===== config.mk =====
export PLATFORM = asap7
export DESIGN_NAME = hazard_ctrl_unit
export DESIGN_NICKNAME = d
export VERILOG_FILES = /design/src/rtl/hazard_ctrl_unit.sv
export SDC_FILE = /design/constraint.sdc
export NUM_CORES = 1
export LEC_CHECK = 0
export BUFFER_PORTS_ARGS = -buffer_cell BUFx4_ASAP7_75t_R
export CAP_MARGIN = 25
export CORE_AREA = 1 1 8.8 9
export CORNER = BC
export CTS_BUF_LIST = BUFx8_ASAP7_75t_R
export CTS_CLUSTER_SIZE = 30
export DETAILED_ROUTE_END_ITERATION = 16
export DIE_AREA = 0 0 9.8 10
export PLACE_DENSITY = 0.64
export SLEW_MARGIN = 0
export SYNTH_ARGS = -nofsm -noshare
export SYNTH_HDL_FRONTEND = slang
export SYNTH_SLANG_ARGS = --single-unit

===== constraint.sdc =====
# times in ps, capacitances in fF
create_clock -name clk -period 320 [get_ports clk]
set_input_delay 48 -clock clk [delete_from_list [all_inputs] [get_ports clk]]
set_output_delay 48 -clock clk [all_outputs]
set_load 3 [all_outputs]

===== src/rtl/hazard_ctrl_unit.sv =====
// ID-stage hazard controller: load-use, branch/jr operand and mult/div stalls,
// plus a saturating stall-cycle performance counter.
module hazard_ctrl_unit #(
   parameter int unsigned REG_AW     = 5,
   parameter int unsigned MD_LAT     = 4,
   parameter int unsigned BR_FWD_MEM = 1,
   parameter int unsigned JR_CHECK   = 1,
   parameter int unsigned CNT_W      = 16
) (
   input  logic              clk,
   input  logic              rst,
   input  logic [REG_AW-1:0] Rs_ID,
   input  logic [REG_AW-1:0] Rt_ID,
   input  logic              useRs_ID,
   input  logic              useRt_ID,
   input  logic              branch_ID,
   input  logic              jr_ID,
   input  logic              md_use_ID,
   input  logic              memRead_EX,
   input  logic              regWrite_EX,
   input  logic [REG_AW-1:0] wreg_EX,
   input  logic              md_start_EX,
   input  logic              memRead_MEM,
   input  logic              regWrite_MEM,
   input  logic [REG_AW-1:0] wreg_MEM,
   input  logic              cnt_clr,
   output logic              clr_control,
   output logic              IF_ID_write,
   output logic              PC_write,
   output logic              md_busy,
   output logic [2:0]        stall_cause,
   output logic [CNT_W-1:0]  stall_cycles
);

   localparam int unsigned MD_CW  = (MD_LAT == 0) ? 1 : $clog2(MD_LAT + 1);
   localparam logic        BR_FWD = (BR_FWD_MEM != 0);
   localparam logic        JR_EN  = (JR_CHECK != 0);

   logic rs_ex, rt_ex, rs_mem, rt_mem;
   logic mem_hit;
   logic h_ld, h_br, h_md, stall;

   // Register 0 is hardwired zero, so it never creates a dependency.
   always_comb begin
      rs_ex  = useRs_ID && (Rs_ID == wreg_EX)  && (wreg_EX  != '0);
      rt_ex  = useRt_ID && (Rt_ID == wreg_EX)  && (wreg_EX  != '0);
      rs_mem = useRs_ID && (Rs_ID == wreg_MEM) && (wreg_MEM != '0);
      rt_mem = useRt_ID && (Rt_ID == wreg_MEM) && (wreg_MEM != '0);
   end

   // With MEM forwarding into the ID compare, only a load in MEM is still unresolved.
   assign mem_hit = regWrite_MEM & (memRead_MEM | ~BR_FWD);

   always_comb begin
      h_ld = memRead_EX & (rs_ex | rt_ex);
      h_br = (branch_ID & ((regWrite_EX & (rs_ex | rt_ex)) | (mem_hit & (rs_mem | rt_mem))))
           | (JR_EN & jr_ID & ((regWrite_EX & rs_ex) | (mem_hit & rs_mem)));
      h_md = md_busy & md_use_ID;
      stall = h_ld | h_br | h_md;
   end

   assign clr_control = stall;
   assign IF_ID_write = ~stall;
   assign PC_write    = ~stall;
   assign stall_cause = {h_md, h_br, h_ld};

   // Mult/div latency tracker; a start while busy reloads the full latency.
   generate
      if (MD_LAT == 0) begin : g_no_md
         logic unused_md_start;
         assign unused_md_start = md_start_EX;
         assign md_busy = 1'b0;
      end else begin : g_md
         logic [MD_CW-1:0] md_cnt;
         always_ff @(posedge clk or negedge rst) begin
            if (!rst) begin
               md_cnt <= '0;
            end else if (md_start_EX) begin
               md_cnt <= MD_CW'(MD_LAT);
            end else if (md_cnt != '0) begin
               md_cnt <= md_cnt - MD_CW'(1);
            end
         end
         assign md_busy = (md_cnt != '0);
      end
   endgenerate

   // Saturating stall counter; clear wins over a same-cycle stall.
   always_ff @(posedge clk or negedge rst) begin
      if (!rst) begin
         stall_cycles <= '0;
      end else if (cnt_clr) begin
         stall_cycles <= '0;
      end else if (stall && (stall_cycles != '1)) begin
         stall_cycles <= stall_cycles + CNT_W'(1);
      end
   end

endmodule


======== Yosys cells after proc, flatten, opt, wreduce, memory -nomap -nowiden ========
Index checks and enable logic that the tools add are counted.
word-level totals
  bits in registers ....................... 19
  logic and storage cells ................. 44
  output and inout bits ................... 23
  bits in read-only memories .............. 0
  bits of input ports ..................... 33
  latch bits .............................. 0
  memory bits (writable) .................. 0
  memories ................................ 0
operators by class
  multiplexer cells ....................... 4
  multiply operators ...................... 0
  reductions and logical operators ........ 14
  order comparisons ....................... 0
  equality and inequality tests ........... 5
  div/mod/pow operators ................... 0
  shift-type cells ........................ 0
  $add $sub $neg .......................... 2
  bitwise operators ....................... 17
operators with widths
  kind                                                                 count
  16-bit two-way mux                                                   2
  5-bit equality test                                                  4
  16-bit by 1-bit adder with 16-bit output (second input constant)     1
  16-bit inequality test (second input constant)                       1
  5-bit nonzero test                                                   2
  1-bit bitwise AND                                                    9
  1-bit logical AND                                                    9
  1-bit bitwise OR                                                     7
  3-bit two-way mux                                                    2
  2-bit nonzero test                                                   2
  3-bit nonzero test                                                   1
  3-bit by 1-bit subtractor with 3-bit output (second input constant)  1
  1-bit inverter                                                       1

======== Logic depth before layout (Yosys ltp) ========
Gate-level depths: netlist (run 1).
  depth in word-level cells ............... 13
  depth in mapped cells ................... 10
  depth with buffers taken out ............ 9

======== Worst setup path after synthesis (run 1) ========
OpenSTA, ideal clock, no wires.
  path type ............................... reg2reg
  from .................................... register stall_cycles[1]
  to ...................................... register stall_cycles[12]
  path slack .............................. 33.3 ps
  library setup time ...................... 14.8 ps
  required time ........................... 305.2 ps
  clock period less this slack ............ 286.7 ps
  buffers on the path ..................... 2
  data arrival time ....................... 271.9 ps
  stages on the path, launching flop included .. 11
  path through ............................ DFFASRHQNx1 -> OR5x1 -> OR3x2 -> OR3x2 -> OR5x1 -> OA21x2 -> AO22x2 -> BUFx6f -> BUFx12f -> NAND2x2 -> AND3x2
on the way
  cells in the longest elaborated chain, start to end .. 3
  elaborated cells between the ends (all ways) .. 6
  classes of those cells .................. 1 x add/sub; 1 x eq/ne; 2 x mux; 2 x reduce/logical
RTL lines
  what                                                                                       line    RTL
  start, declared                                                                            32      output logic [CNT_W-1:0] stall_cycles
  start signal, assigned                                                                     95      stall_cycles <= stall_cycles + CNT_W'(1);
  16-bit by 1-bit adder with 16-bit output / 16-bit inequality test (equally long branches)  95, 94
  16-bit two-way mux / 1-bit logical AND (equally long branches)                             94      end else if (stall && (stall_cycles != '1)) begin
  16-bit two-way mux / 2-bit nonzero test (equally long branches)                            n/a
Several ways; a longest one is shown, not always the timed one. The select of a mux whose other input is x is not followed.
A chain may end at the register's enable or synchronous reset.

======== Worst setup path in the final report (run 1) ========
  from .................................... register stall_cycles[0]
  to ...................................... register stall_cycles[9]
Same word-level chain as after synthesis.

==> results of run 1 <==
[where the power goes]
group	internal (W)	switching, W
Clock	0.0000436	0.0000314
Combinational	0.0000416	0.0000362
Sequential	0.0000571	0.00000279
Total	0.000142	0.0000703
[flip-flops by register name, summed over array words and instances, names as in the netlist]
name	flops
stall_cycles	16
g_md.md_cnt	3
[final cells by class]
class	count	area, µm²	area share [%]
Clock buffer	3	0.525	1.75
Inverter	30	1.33	4.43
Multi-Input combinational cell	111	12.6	42.1
Clock inverter	1	0.0583	0.195
Sequential cell	19	7.20	24.1
Timing Repair Buffer	56	5.70	19.0
Tie cell	19	0.831	2.78
Tap cell	58	1.69	5.65
[Yosys cell counts, types with 2 or more instances]
master       instances
AND2x2               5
AND3x1               6
AND3x2               7
AND4x1               4
AND4x2               5
AO21x1              12
AOI21x1              3
AOI22x1              2
BUFx2                5
BUFx6f               2
DFFASRHQNx1         19
INVx1               29
NAND2x1              8
NOR2x1               6
NOR3x1               2
OA21x2               6
OA222x2              2
OA31x2               2
OAI21x1              2
OR2x2                5
OR3x1                2
OR3x2                3
OR3x4                2
OR5x1                5
XNOR2x2             14
[path summary, 6_finish.rpt]
kind / startpoint / end / slack, ps / depth (start not counted)
min: rst / stall_cycles[5]$_DFFE_PN0P_ / 17 / 1
min reg2reg: stall_cycles[15]$_DFFE_PN0P_ / stall_cycles[15]$_DFFE_PN0P_ / 43 / 1
min in group clk: md_start_EX / g_md.md_cnt[1]$_DFFE_PN0P_ / 25 / 2
max reg2reg: stall_cycles[0]$_DFFE_PN0P_ / stall_cycles[9]$_DFFE_PN0P_ / 22 / 8
max in group asynchronous: rst / stall_cycles[13]$_DFFE_PN0P_ / 291 / 1
max: stall_cycles[0]$_DFFE_PN0P_ / stall_cycles[9]$_DFFE_PN0P_ / 22 / 8
[worst register-to-register path, stage delays in order (launching register included)]
cell	delay (ps)
DFFASRHQNx1	50
OR5x1	39
OR3x2	33
OR3x2	31
OR5x1	37
OA21x2	15
AO22x2	40
AND4x2	29
NOR3x1	10
[layer usage]
metal  vias to the layer above  GRT usage, %  share of wire, %  wire (µm)
M1                         695             -                 -          -
M2                         961          11.5                37        169
M3                          92          11.8                48        217
M4                          38          2.18               7.0         32
M5                           0          2.97               8.1         37
M6                           0             0                 0          0
M7                           -             0                 0          0
[stage by stage]
step                      total power [W]  setup slack [ps]  area [µm²]  hold WS, ps
after floorplan                  0.000115              33.3        23.0         31.1
after global placement           0.000139              28.3        29.3         42.7
after detailed placement         0.000139              25.5        29.3         42.1
after CTS                        0.000213              23.7        29.9         18.9
after global routing             0.000219              13.8        29.9         19.7
final                            0.000213              21.9        29.9         17.1
[cells by family after synthesis]
kind of cell / after synthesis / synth area share [%]
other: 1 / 0.197
AND/OR/NAND/NOR: 64 / 29.1
AO/OA/AOI/OAI: 33 / 17.6
flip-flops: 19 / 32.5
XOR/XNOR: 14 / 10.1
buffers and inverters: 39 / 10.5
==> load_flow_metrics.sql, run 1 <==
INSERT INTO impl_metrics (metric_group, metric, value, unit) VALUES
('clocking', 'clk_transition_reported_paths', '13', 'ps'),
('logic_synthesis', 'synth_area_leader_cell', 'DFFASRHQNx1', ''),
('detailed_routing', 'wire_per_inst', '1.54', 'µm'),
('clocking', 'cts.repair_timing.setup_buffer_count', '0', ''),
('sta', 'final_hold_vios', '0', ''),
('sta', 'rsz_0062_raised_after_global_routing', 'false', ''),
('power', 'power-per-cell-area', '7100', 'mW/mm²'),
('clocking', 'cts-buffers-inserted', '3', ''),
('detailed_routing', 'count_of_unresolved_drc_violations_after_routing', '0', ''),
('clocking', 'cell_at_the_root_of_the_clock_tree', 'BUFx8', ''),
('worst_setup_path', 'crit_path_cell_trace', 'OR5x1 -> OR3x2 -> OR3x2 -> OR5x1 -> OA21x2 -> AO22x2 -> AND4x2 -> NOR3x1', ''),
('detailed_routing', 'drt-initial-drc-count', '34', ''),
('worst_setup_path', 'worst_ep_arrival_time', '318', 'ps'),
('sta', 'timing_worst_slew_pin_value', '59.7', 'ps'),
('detailed_routing', 'drtAntennaViolNets', '0', ''),
('logic_synthesis', 'synth-async-reset-ratio', '100', '%'),
('clocking', 'cts_repair_resize_count', '0', ''),
('power', 'power.leakage', '17.5', 'nW'),
('grt', 'grt.overflow.total', '0', ''),
('logic_synthesis', 'synth_top_flop_cell', 'DFFASRHQNx1', ''),
('worst_setup_path', 'critical_path.max_fanout', '17', ''),
('sta', 'finalSetupTns', '0', 'ps'),
('placed_design', 'buffers_on_ports', '55', ''),
('logic_synthesis', 'synth_area', '22.2', 'µm²'),
('worst_setup_path', 'cp_num_buf_inv', '0', ''),
('logic_synthesis', 'synth_seq_cells', '19', ''),
('sta', 'final.period_utilization', '93.2', '%'),
('finish', 'drive_above_1_share', '48.5', '%'),
('sta', 'finalMaxSlewViolations', '0', ''),
('power', 'power.ir.vdd_worst', '0.00202', 'V'),
('grt', 'grt_pass1_vias', '1769', ''),
('floorplan', 'floorplan.initialDensity', '36.7', '%'),
('placed_design', 'dpl_hpwl', '384', 'µm'),
('detailed_routing', 'dr_total_vias', '1786', ''),
('sta', 'max-slew-margin-rel', '81.4', '%'),
('floorplan', 'standard_cell_rows', '29', ''),
('floorplan', 'chipWidth', '9.80', 'µm'),
('floorplan', 'die_h', '10', 'µm'),
('placed_design', 'post-place-cells', '293', ''),
('sta', 'max_freq', '3.35', 'GHz'),
('floorplan', 'placeableCoreArea', '60.5', 'µm²'),
('clocking', 'cts_num_sinks', '19', ''),
('finish', 'most_common_cell_after_layout_fill_and_taps_aside', 'BUFx4', ''),
('sta', 'finalSetupViolCount', '0', ''),
('finish', 'area_growth', '35.0', '%'),
('worst_setup_path', 'crit_path_max_incr_delay', '50', 'ps'),
('finish', 'fillers', '344', ''),
('floorplan', 'top_level_ports', '56', ''),
('detailed_routing', 'detail_route.wirelength', '456', 'µm'),
('clocking', 'clockBufferDepth', '2', ''),
('sta', 'fin_skew', '2.09', 'ps'),
('run', 'maxCapViolCount', '0', ''),
('finish', 'layout.cells.most_common_list', '55 x BUFx4, 29 x INVx1, 19 x DFFASRHQNx1, 19 x TIEHIx1, 14 x XNOR2x2', ''),
('grt', 'pin_count_of_the_biggest_net_entering_global_routing', '20', ''),
('worst_setup_path', 'critPathSlowestCell', 'DFFASRHQNx1', ''),
('detailed_routing', 'drt-vias-per-instance', '6.01', ''),
('worst_setup_path', 'worst-endpoint-required', '340', 'ps'),
('detailed_routing', 'drt_pre_antenna_iters', '2', ''),
('finish', 'number_of_standard_cells_in_the_final_layout_excluding_fillers', '297', ''),
('logic_synthesis', 'synth_seq_area_share', '32.5', '%'),
('placed_design', 'finalWeightedCongestion', '0.547', ''),
('finish', 'antennaDiodeCount', '0', ''),
('sta', 'time_the_worst_path_needs_with_i_o_delays_and_setup', '298', 'ps'),
('status', 'run_status', 'complete, no violations', ''),
('logic_synthesis', 'synth.yosys.warnings', '1', ''),
('logic_synthesis', 'syn_avg_cell_area', '0.130', 'µm²'),
('worst_setup_path', 'worst_setup_path_start_kind', 'flop', ''),
('logic_synthesis', 'synth.lib_cells_used.distinct', '37', ''),
('grt', 'grt_pass1_wl', '745', 'µm'),
('logic_synthesis', 'synthesis.instances', '170', ''),
('worst_setup_path', 'endpoint_kind', 'flop', '');
Note: power is estimated with default switching activity, not from simulation.
==> inputs of run 2 (changes only) <==
--- a/config.mk
+++ b/config.mk
@@ -6,14 +6,15 @@
 export NUM_CORES = 1
 export LEC_CHECK = 0
 export BUFFER_PORTS_ARGS = -buffer_cell BUFx4_ASAP7_75t_R
-export CAP_MARGIN = 25
+export CAP_MARGIN = 40
 export CORE_AREA = 1 1 8.8 9
 export CORNER = BC
 export CTS_BUF_LIST = BUFx8_ASAP7_75t_R
+export CTS_CLUSTER_DIAMETER = 10
 export CTS_CLUSTER_SIZE = 30
 export DETAILED_ROUTE_END_ITERATION = 16
 export DIE_AREA = 0 0 9.8 10
-export PLACE_DENSITY = 0.64
+export PLACE_DENSITY = 0.66
 export SLEW_MARGIN = 0
 export SYNTH_ARGS = -nofsm -noshare
 export SYNTH_HDL_FRONTEND = slang
==> constraint.sdc (replaced) <==
# times in ps, capacitances in fF
create_clock -name clk -period 274 [get_ports clk]
set_input_delay 41.1 -clock clk [delete_from_list [all_inputs] [get_ports clk]]
set_output_delay 41.1 -clock clk [all_outputs]
set_load 3 [all_outputs]
==> run 2 against run 1 <==
Net effect:
- power rose by 19%
- core utilization rose by 1.5 points
- critical path depth did not move
- largest cell class unchanged
- register-to-register slack got worse by 17 ps
- global-route usage rose by 0.19 points
- setup slack got worse by 17 ps
- routed wire length rose by 3.9%
- critical path type unchanged
==> load_flow_metrics.sql, run 2 (synthesis results as in run 1) <==
INSERT INTO impl_metrics (metric_group, metric, value, unit) VALUES
('status', 'run_status', 'complete, no violations', ''),
('clocking', 'clock_tree.htree_level_count', '1', ''),
('grt', 'grt_pass1_wl', '766', 'µm'),
('sta', 'time_the_worst_path_needs_with_i_o_delays_and_setup', '269', 'ps'),
('sta', 'rsz_0062_raised_after_global_routing', 'true', ''),
('run', 'maxCapViolCount', '0', ''),
('sta', 'finalSetupViolCount', '0', ''),
('detailed_routing', 'drt_pre_antenna_iters', '3', ''),
('placed_design', 'dpl_hpwl', '394', 'µm'),
('sta', 'hold_slack', '11.2', 'ps'),
('finish', 'area_growth', '39.1', '%'),
('worst_setup_path', 'critPathTopFamily', 'simple AND/OR/NAND/NOR gates', ''),
('detailed_routing', 'drtAntennaViolNets', '0', ''),
('grt', 'grt_pass1_vias', '1771', ''),
('floorplan', 'standard_cell_rows', '29', ''),
('sta', 'final.period_utilization', '98.2', '%'),
('floorplan', 'top_level_ports', '56', ''),
('floorplan', 'chipWidth', '9.80', 'µm'),
('placed_design', 'finalWeightedCongestion', '0.533', ''),
('finish', 'postLayoutCellArea', '30.9', 'µm²'),
('worst_setup_path', 'timing_worst_setup_path_type', 'flop to flop', ''),
('placed_design', 'post-place-ws', '2.13', 'ps'),
('finish', 'finish.utilization', '51.0', '%'),
('grt', 'pin_count_of_the_biggest_net_entering_global_routing', '20', ''),
('worst_setup_path', 'crit_path_max_incr_delay', '44', 'ps'),
('sta', 'final_hold_vios', '0', ''),
('min_path', 'timing.hold.worst.class', 'input port to async pin', ''),
('finish', 'register_with_the_most_flip_flops', 'stall_cycles', ''),
('sta', 'fin_skew', '1.39', 'ps'),
('detailed_routing', 'dr_total_vias', '1813', ''),
('finish', 'largest_register_ffs', '16', ''),
('floorplan', 'die-area', '98.0', 'µm²'),
('floorplan', 'die_h', '10', 'µm'),
('worst_setup_path', 'worst_setup_path_start_kind', 'flop', ''),
('detailed_routing', 'count_of_unresolved_drc_violations_after_routing', '0', ''),
('placed_design', 'detailed_place.area', '30.0', 'µm²'),
('power', 'power', '0.000253', 'W'),
('finish', 'most_common_cell_after_layout_fill_and_taps_aside', 'BUFx4', ''),
('worst_setup_path', 'worst-endpoint-required', '294', 'ps'),
('power', 'power.leakage', '18.5', 'nW'),
('floorplan', 'placeableCoreArea', '60.5', 'µm²'),
('clocking', 'cts_num_sinks', '19', ''),
('clocking', 'clockBufferDepth', '2', ''),
('clocking', 'cts_hold_buf', '0', ''),
('finish', 'layout.cells.most_common_list', '55 x BUFx4, 30 x INVx1, 19 x DFFASRHQNx1, 19 x TIEHIx1, 14 x XNOR2x2', ''),
('clocking', 'cell_at_the_root_of_the_clock_tree', 'BUFx8', ''),
('finish', 'finish.net_count', '283', ''),
('worst_setup_path', 'critical_path.max_fanout', '9', ''),
('sta', 'final_critical_path_setup_slack', '5.02', 'ps'),
('clocking', 'clk_transition_reported_paths', '11', 'ps'),
('worst_setup_path', 'worst_ep_arrival_time', '289', 'ps'),
('detailed_routing', 'detail_route.wirelength', '474', 'µm'),
('finish', 'largest_registers', 'stall_cycles: 16 flops, g_md.md_cnt: 3 flops', ''),
('clocking', 'tritoncts_clock_tree', 'built', ''),
('finish', 'drive_above_1_share', '50.2', '%'),
('detailed_routing', 'wire_per_inst', '1.54', 'µm'),
('placed_design', 'buffers_on_ports', '55', ''),
('worst_setup_path', 'crit_path_cell_trace', 'OR5x1 -> OR3x2 -> OR3x2 -> OR5x1 -> OA21x2 -> AO22x2 -> NAND2x1 -> AND3x2', ''),
('sta', 'timing_worst_slew_pin_value', '44.0', 'ps'),
('power', 'power.ir.vdd_worst', '0.00219', 'V'),
('finish', 'antennaDiodeCount', '0', ''),
('detailed_routing', 'drt-vias-per-instance', '5.91', ''),
('worst_setup_path', 'endpoint_kind', 'flop', ''),
('sta', 'max_freq', '3.72', 'GHz'),
('grt', 'gr-usage-all-layers', '6.00', '%'),
('sta', 'finalMaxSlewViolations', '0', ''),
('grt', 'grt.overflow.total', '0', ''),
('worst_setup_path', 'cp_num_buf_inv', '0', ''),
('detailed_routing', 'drt-initial-drc-count', '31', ''),
('clocking', 'cts-buffers-inserted', '3', ''),
('worst_setup_path', 'critPathSlowestCell', 'DFFASRHQNx1', ''),
('power', 'power-per-cell-area', '8190', 'mW/mm²'),
('floorplan', 'floorplan.initialDensity', '36.7', '%'),
('clocking', 'worstSkewPairLatency', '34', 'ps'),
('sta', 'max-slew-margin-rel', '86.2', '%');
==> run 2: changes by cell type in the layout (fill, tap and decap cells not counted), sizes merged <==
cell / change
BUF: +9
AO22: +1
==> run 2: routing by layer <==
metal	part of all wire [%]	vias to the layer above	track usage [%]	wire length, µm
M4	7.0	39	1.85	33
M2	36	960	11.8	169
M5	8.0	0	3.85	38
M1	-	718	-	-
M7	0	-	0	0
M3	49	96	12.0	232
M6	0	0	0	0
==> run 2: power by group <==
part	switching, W	leakage, nW	internal [W]	total, W
logic	0.0000447	16.1	0.0000541	0.0000988
clock network	0.0000339	0.473	0.0000505	0.0000844
registers	0.00000248	1.95	0.0000668	0.0000693
==> run 2: worst register-to-register path, stage delays in order, from the launching register on <==
cell and delay (ps):
DFFASRHQNx1 44, OR5x1 41, OR3x2 28, OR3x2 26, OR5x1 32, OA21x2 17
AO22x2 32, NAND2x1 14, AND3x2 21
==> run 2: path summary, 6_finish.rpt <==
| path | start | endpoint | slack (ps) | cells past startpoint |
|---|---|---|---|---|
| worst max-delay path | stall_cycles[3]$_DFFE_PN0P_ | stall_cycles[4]$_DFFE_PN0P_ | 5 | 8 |
| worst min-delay path | rst | stall_cycles[4]$_DFFE_PN0P_ | 11 | 1 |
| worst max register to register | stall_cycles[3]$_DFFE_PN0P_ | stall_cycles[4]$_DFFE_PN0P_ | 5 | 8 |
| worst min register to register | stall_cycles[15]$_DFFE_PN0P_ | stall_cycles[15]$_DFFE_PN0P_ | 43 | 1 |
| max in group asynchronous | rst | stall_cycles[0]$_DFFE_PN0P_ | 251 | 1 |
| min in group clk | md_start_EX | g_md.md_cnt[1]$_DFFE_PN0P_ | 19 | 2 |
==> run 2: through the flow <==
| step | std cells | setup TNS (ps) |
|---|---|---|
| final | 307 | 0 |
| after global routing | 307 | -0.927 |
| after CTS | 304 | 0 |
| after detailed placement | 300 | 0 |
| after global placement | 300 | 0 |
| after floorplan | 188 | -38.2 |
==> run 2: layout make-up <==
cell class                 count  area, µm²
multi-input combinational    112       12.7
fill                         336       29.6
tap                           58       1.69
clock inverter                 1     0.0437
inverter                      30       1.33
timing repair buffer          65       6.49
sequential                    19       7.20
clock buffer                   3      0.525
tie                           19      0.831
==> run 2: what timing repair did <==
action | 4_1_cts | 5_1_grt
setup buffers | 0 | 2
endpoints found under the setup margin | 0 | 11
gates resized for setup | 0 | 1
==> inputs of run 3 (changes only) <==
--- a/config.mk
+++ b/config.mk
@@ -5,16 +5,18 @@
 export SDC_FILE = /design/constraint.sdc
 export NUM_CORES = 1
 export LEC_CHECK = 0
+export ABC_AREA = 1
 export BUFFER_PORTS_ARGS = -buffer_cell BUFx4_ASAP7_75t_R
 export CAP_MARGIN = 40
-export CORE_AREA = 1 1 8.8 9
+export CORE_AREA = 1 1 10 10.2
 export CORNER = BC
 export CTS_BUF_LIST = BUFx8_ASAP7_75t_R
 export CTS_CLUSTER_DIAMETER = 10
 export CTS_CLUSTER_SIZE = 30
 export DETAILED_ROUTE_END_ITERATION = 16
-export DIE_AREA = 0 0 9.8 10
-export PLACE_DENSITY = 0.66
+export DIE_AREA = 0 0 11 11.2
+export PLACE_DENSITY = 0.65
+export REMOVE_ABC_BUFFERS = 1
 export SLEW_MARGIN = 0
 export SYNTH_ARGS = -nofsm -noshare
 export SYNTH_HDL_FRONTEND = slang
==> run 3 against run 2 <==
Net effect:
- design area increased by 24%
- highest routed layer unchanged
- worst hold slack improved by 0.59 ps
- fmax increased by 9.5%
- global-route usage decreased by 0.36 points
- final cell count increased by 24%
- setup slack improved by 23 ps
- first-iteration DRC count increased by 52%
- flip-flop and latch count unchanged
==> load_flow_metrics.sql, run 3 <==
INSERT INTO impl_metrics (metric_group, metric, value, unit) VALUES
('status', 'run_status', 'complete, no violations', ''),
('finish', 'area_growth', '27.7', '%'),
('detailed_routing', 'drtAntennaViolNets', '0', ''),
('sta', 'final_hold_vios', '0', ''),
('power', 'share_of_total_power_in_the_clock_network', '30.3', '%'),
('sta', 'max-slew-margin-rel', '77.5', '%'),
('clocking', 'worstSkewPairLatency', '34', 'ps'),
('worst_setup_path', 'rrSetupSlack', '28', 'ps'),
('detailed_routing', 'dr_total_vias', '2041', ''),
('clocking', 'cts_num_sinks', '19', ''),
('grt', 'pin_count_of_the_biggest_net_entering_global_routing', '20', ''),
('worst_setup_path', 'timing_worst_setup_path_type', 'flop to flop', ''),
('logic_synthesis', 'synth_area_leader_cell', 'DFFASRHQNx1', ''),
('logic_synthesis', 'synth.yosys.warnings', '1', ''),
('sta', 'rsz_0062_raised_after_global_routing', 'false', ''),
('finish', 'drive_above_1_share', '37.6', '%'),
('finish', 'multiInputGateArea', '20.0', 'µm²'),
('finish', 'seq_area', '7.20', 'µm²'),
('floorplan', 'die_h', '11.2', 'µm'),
('detailed_routing', 'wire_per_inst', '1.37', 'µm'),
('grt', 'grt_pass1_vias', '2064', ''),
('run', 'maxCapViolCount', '0', ''),
('clocking', 'clk_transition_reported_paths', '11', 'ps'),
('worst_setup_path', 'worst_setup_path_start_kind', 'flop', ''),
('min_path', 'timing.hold.worst.class', 'input port to async pin', ''),
('clocking', 'cell_at_the_root_of_the_clock_tree', 'BUFx8', ''),
('logic_synthesis', 'synth_top_flop_cell', 'DFFASRHQNx1', ''),
('finish', 'finish.net_count', '348', ''),
('logic_synthesis', 'synth-async-reset-ratio', '100', '%'),
('power', 'power.combinational.fraction', '43.9', '%'),
('floorplan', 'standard_cell_rows', '33', ''),
('finish', 'postLayoutCellArea', '38.3', 'µm²'),
('placed_design', 'finalWeightedCongestion', '0.514', ''),
('clocking', 'cts-buffers-inserted', '3', ''),
('worst_setup_path', 'endpoint_kind', 'flop', ''),
('logic_synthesis', 'synth_seq_area_share', '24.0', '%'),
('clocking', 'cts_hold_buf', '0', ''),
('floorplan', 'die-area', '123', 'µm²'),
('logic_synthesis', 'synth_seq_cells', '19', ''),
('logic_synthesis', 'netlist_top_cells_area', 'DFFASRHQNx1 24%, NAND2x1 16%, NAND2x2 8.3%, NOR2x1 6.7%, XNOR2x2 6.4%', ''),
('worst_setup_path', 'critical_path.max_fanout', '7', ''),
('sta', 'finalSetupViolCount', '0', ''),
('clocking', 'tritoncts_clock_tree', 'built', ''),
('grt', 'grt_pass1_wl', '909', 'µm'),
('placed_design', 'buffers_on_ports', '55', ''),
('floorplan', 'floorplan.initialDensity', '37.5', '%'),
('worst_setup_path', 'crit_path_cell_trace', 'NOR2x1 -> NAND3x2 -> NOR3x2 -> NAND3x2 -> NOR2x2 -> NAND2x1 -> NOR2x1 -> OAI21x1 -> BUFx3 -> NAND2x2 -> NAND2x2', ''),
('grt', 'grt.overflow.total', '0', ''),
('finish', 'largest_register_ffs', '16', ''),
('worst_setup_path', 'reg2regPathDepth', '11', ''),
('placed_design', 'dpl_hpwl', '464', 'µm'),
('power', 'power.ir.vdd_worst', '0.00217', 'V'),
('logic_synthesis', 'post_synth_most_frequent_cells', '54 x NAND2x1, 37 x INVx1, 23 x NOR2x1, 19 x DFFASRHQNx1, 17 x NAND2x2', ''),
('power', 'power-per-cell-area', '7360', 'mW/mm²'),
('worst_setup_path', 'crit_path_max_incr_delay', '48', 'ps'),
('finish', 'most_common_cell_after_layout_fill_and_taps_aside', 'BUFx4', ''),
('worst_setup_path', 'worst_ep_arrival_time', '266', 'ps'),
('finish', 'antennaDiodeCount', '0', ''),
('sta', 'final.period_utilization', '89.6', '%'),
('logic_synthesis', 'synth.lib_cells_used.distinct', '28', ''),
('finish', 'finish.utilization', '47.9', '%'),
('floorplan', 'placeableCoreArea', '79.9', 'µm²'),
('clocking', 'cts.repair_timing.setup_buffer_count', '0', ''),
('clocking', 'clockBufferDepth', '2', ''),
('power', 'switching_share', '36.4', '%'),
('worst_setup_path', 'critPathSlowestCell', 'DFFASRHQNx1', ''),
('power', 'power.leakage', '22.8', 'nW'),
('sta', 'timing_worst_slew_pin_value', '72.1', 'ps'),
('finish', 'layout.cells.most_common_list', '55 x BUFx4, 54 x NAND2x1, 38 x INVx1, 23 x NOR2x1', ''),
('logic_synthesis', 'synth_area', '30.0', 'µm²'),
('power', 'share_of_total_power_in_sequential_cells', '25.9', '%'),
('logic_synthesis', 'synth.most_common_cell', 'NAND2x1', ''),
('detailed_routing', 'count_of_unresolved_drc_violations_after_routing', '0', ''),
('sta', 'finalSetupTns', '0', 'ps'),
('finish', 'largest_registers', 'stall_cycles: 16 flops, g_md.md_cnt: 3 flops', ''),
('logic_synthesis', 'synthDominantCellAreaShare', '24.0', '%'),
('worst_setup_path', 'worst-endpoint-required', '294', 'ps'),
('clocking', 'cts_repair_resize_count', '0', ''),
('worst_setup_path', 'critPathTopFamily', 'simple AND/OR/NAND/NOR gates', ''),
('power', 'p_sw', '0.000102', 'W'),
('placed_design', 'detailed_place.area', '37.7', 'µm²'),
('sta', 'finalMaxSlewViolations', '0', ''),
('clocking', 'clock_tree.htree_level_count', '1', ''),
('grt', 'gr-usage-all-layers', '5.64', '%'),
('finish', 'fillers', '437', ''),
('detailed_routing', 'drt-initial-drc-count', '47', ''),
('detailed_routing', 'detail_route.wirelength', '519', 'µm'),
('floorplan', 'chipWidth', '11', 'µm'),
('sta', 'max_freq', '4.07', 'GHz'),
('worst_setup_path', 'regToRegStartpoint', 'stall_cycles[2]$_DFFE_PN0P_', ''),
('detailed_routing', 'drt_pre_antenna_iters', '2', ''),
('logic_synthesis', 'synthesis.instances', '241', ''),
('detailed_routing', 'drt-vias-per-instance', '5.37', ''),
('sta', 'fin_skew', '1.21', 'ps'),
('power', 'internal_power', '0.000179', 'W'),
('logic_synthesis', 'syn_avg_cell_area', '0.124', 'µm²'),
('worst_setup_path', 'cp_num_buf_inv', '1', ''),
('floorplan', 'top_level_ports', '56', ''),
('worst_setup_path', 'worst_r2r_endpoint', 'stall_cycles[13]$_DFFE_PN0P_', ''),
('sta', 'time_the_worst_path_needs_with_i_o_delays_and_setup', '246', 'ps'),
('finish', 'register_with_the_most_flip_flops', 'stall_cycles', '');
-- run 3: cell count changes after synthesis, sizes merged, moves of 6 or more --
cell / delta
NOR2: +22
OAI21: +6
INV: +9
NAND3: +9
NAND2: +62
OR3: -7
AO21: -9
AND4: -9
XOR2: +9
-- run 3: routing by layer --
layer	vias to the layer above	global-route usage (%)	routed length (µm)
M7	-	0	0
M6	0	0	0
M5	0	1.82	17
M4	20	2.56	51
M3	87	10.5	242
M2	1088	12.8	207
M1	846	-	-
-- run 3: per-stage QoR --
| stage | std cells | setup WS, ps | hold WS [ps] | power [W] |
|---|---|---|---|---|
| 2_1_floorplan | 251 | -2.81 | 24.2 | 0.000153 |
| 3_3_place_gp | 376 | 23.5 | 38.0 | 0.000199 |
| 3_5_place_dp | 376 | 22.9 | 38.1 | 0.000199 |
| 4_1_cts | 380 | 27.7 | 12.1 | 0.000285 |
| 5_1_grt | 380 | 14.6 | 12.5 | 0.000294 |
| 6_report | 380 | 28.4 | 11.8 | 0.000282 |
-- run 3: worst max-delay path by stage --
stage               depth (start not counted)                      endpoint  slack (ps)                         from
floorplan                                  10   stall_cycles[2]$_DFFE_PN0P_          -3  stall_cycles[0]$_DFFE_PN0P_
global placement                           12   stall_cycles[4]$_DFFE_PN0P_          24                   wreg_EX[0]
detailed placement                         12  stall_cycles[13]$_DFFE_PN0P_          23                   wreg_EX[0]
CTS                                        11  stall_cycles[11]$_DFFE_PN0P_          28  stall_cycles[2]$_DFFE_PN0P_
global route                               11  stall_cycles[11]$_DFFE_PN0P_          15  stall_cycles[2]$_DFFE_PN0P_
finish                                     11  stall_cycles[13]$_DFFE_PN0P_          28  stall_cycles[2]$_DFFE_PN0P_
-- run 3: layout make-up --
| class | count | area share (%) |
|---|---|---|
| clock buffer | 3 | 1.37 |
| clock inverter | 1 | 0.114 |
| inverter | 39 | 4.53 |
| multi-input combinational | 174 | 52.4 |
| sequential | 19 | 18.8 |
| tap | 66 | 5.03 |
| tie | 19 | 2.17 |
| timing repair buffer | 59 | 15.6 |
-- run 3: logic make-up (layout without fill, tap and decap cells) --
logic type | Yosys count | in the layout | synth area share [%]
xor gates and xnor gates | 22 | 22 | 11.8
other | 1 | 19 | 0.146
buffers and inverters | 47 | 102 | 8.95
AOI/OAI and AO/OA | 23 | 23 | 8.66
and+or+nand+nor | 129 | 129 | 46.4
DFF | 19 | 19 | 24.0
-- run 3: worst reg2reg max path: stages (launching register included) --
cell	delay, ps
DFFASRHQNx1	48
NOR2x1	22
NAND3x2	22
NOR3x2	17
NAND3x2	18
NOR2x2	20
NAND2x1	17
NOR2x1	11
OAI21x1	13
BUFx3	25
NAND2x2	13
NAND2x2	8
-- run 3: power by group through the flow --
stage | clock [W] | combinational (W) | sequential [W]
finish | 0.0000852 | 0.000124 | 0.0000728
global route | 0.0000910 | 0.000130 | 0.0000731
CTS | 0.0000871 | 0.000125 | 0.0000728
detailed placement | 0 | 0.000125 | 0.0000742
global placement | 0 | 0.000125 | 0.0000741
floorplan | 0 | 0.0000785 | 0.0000746
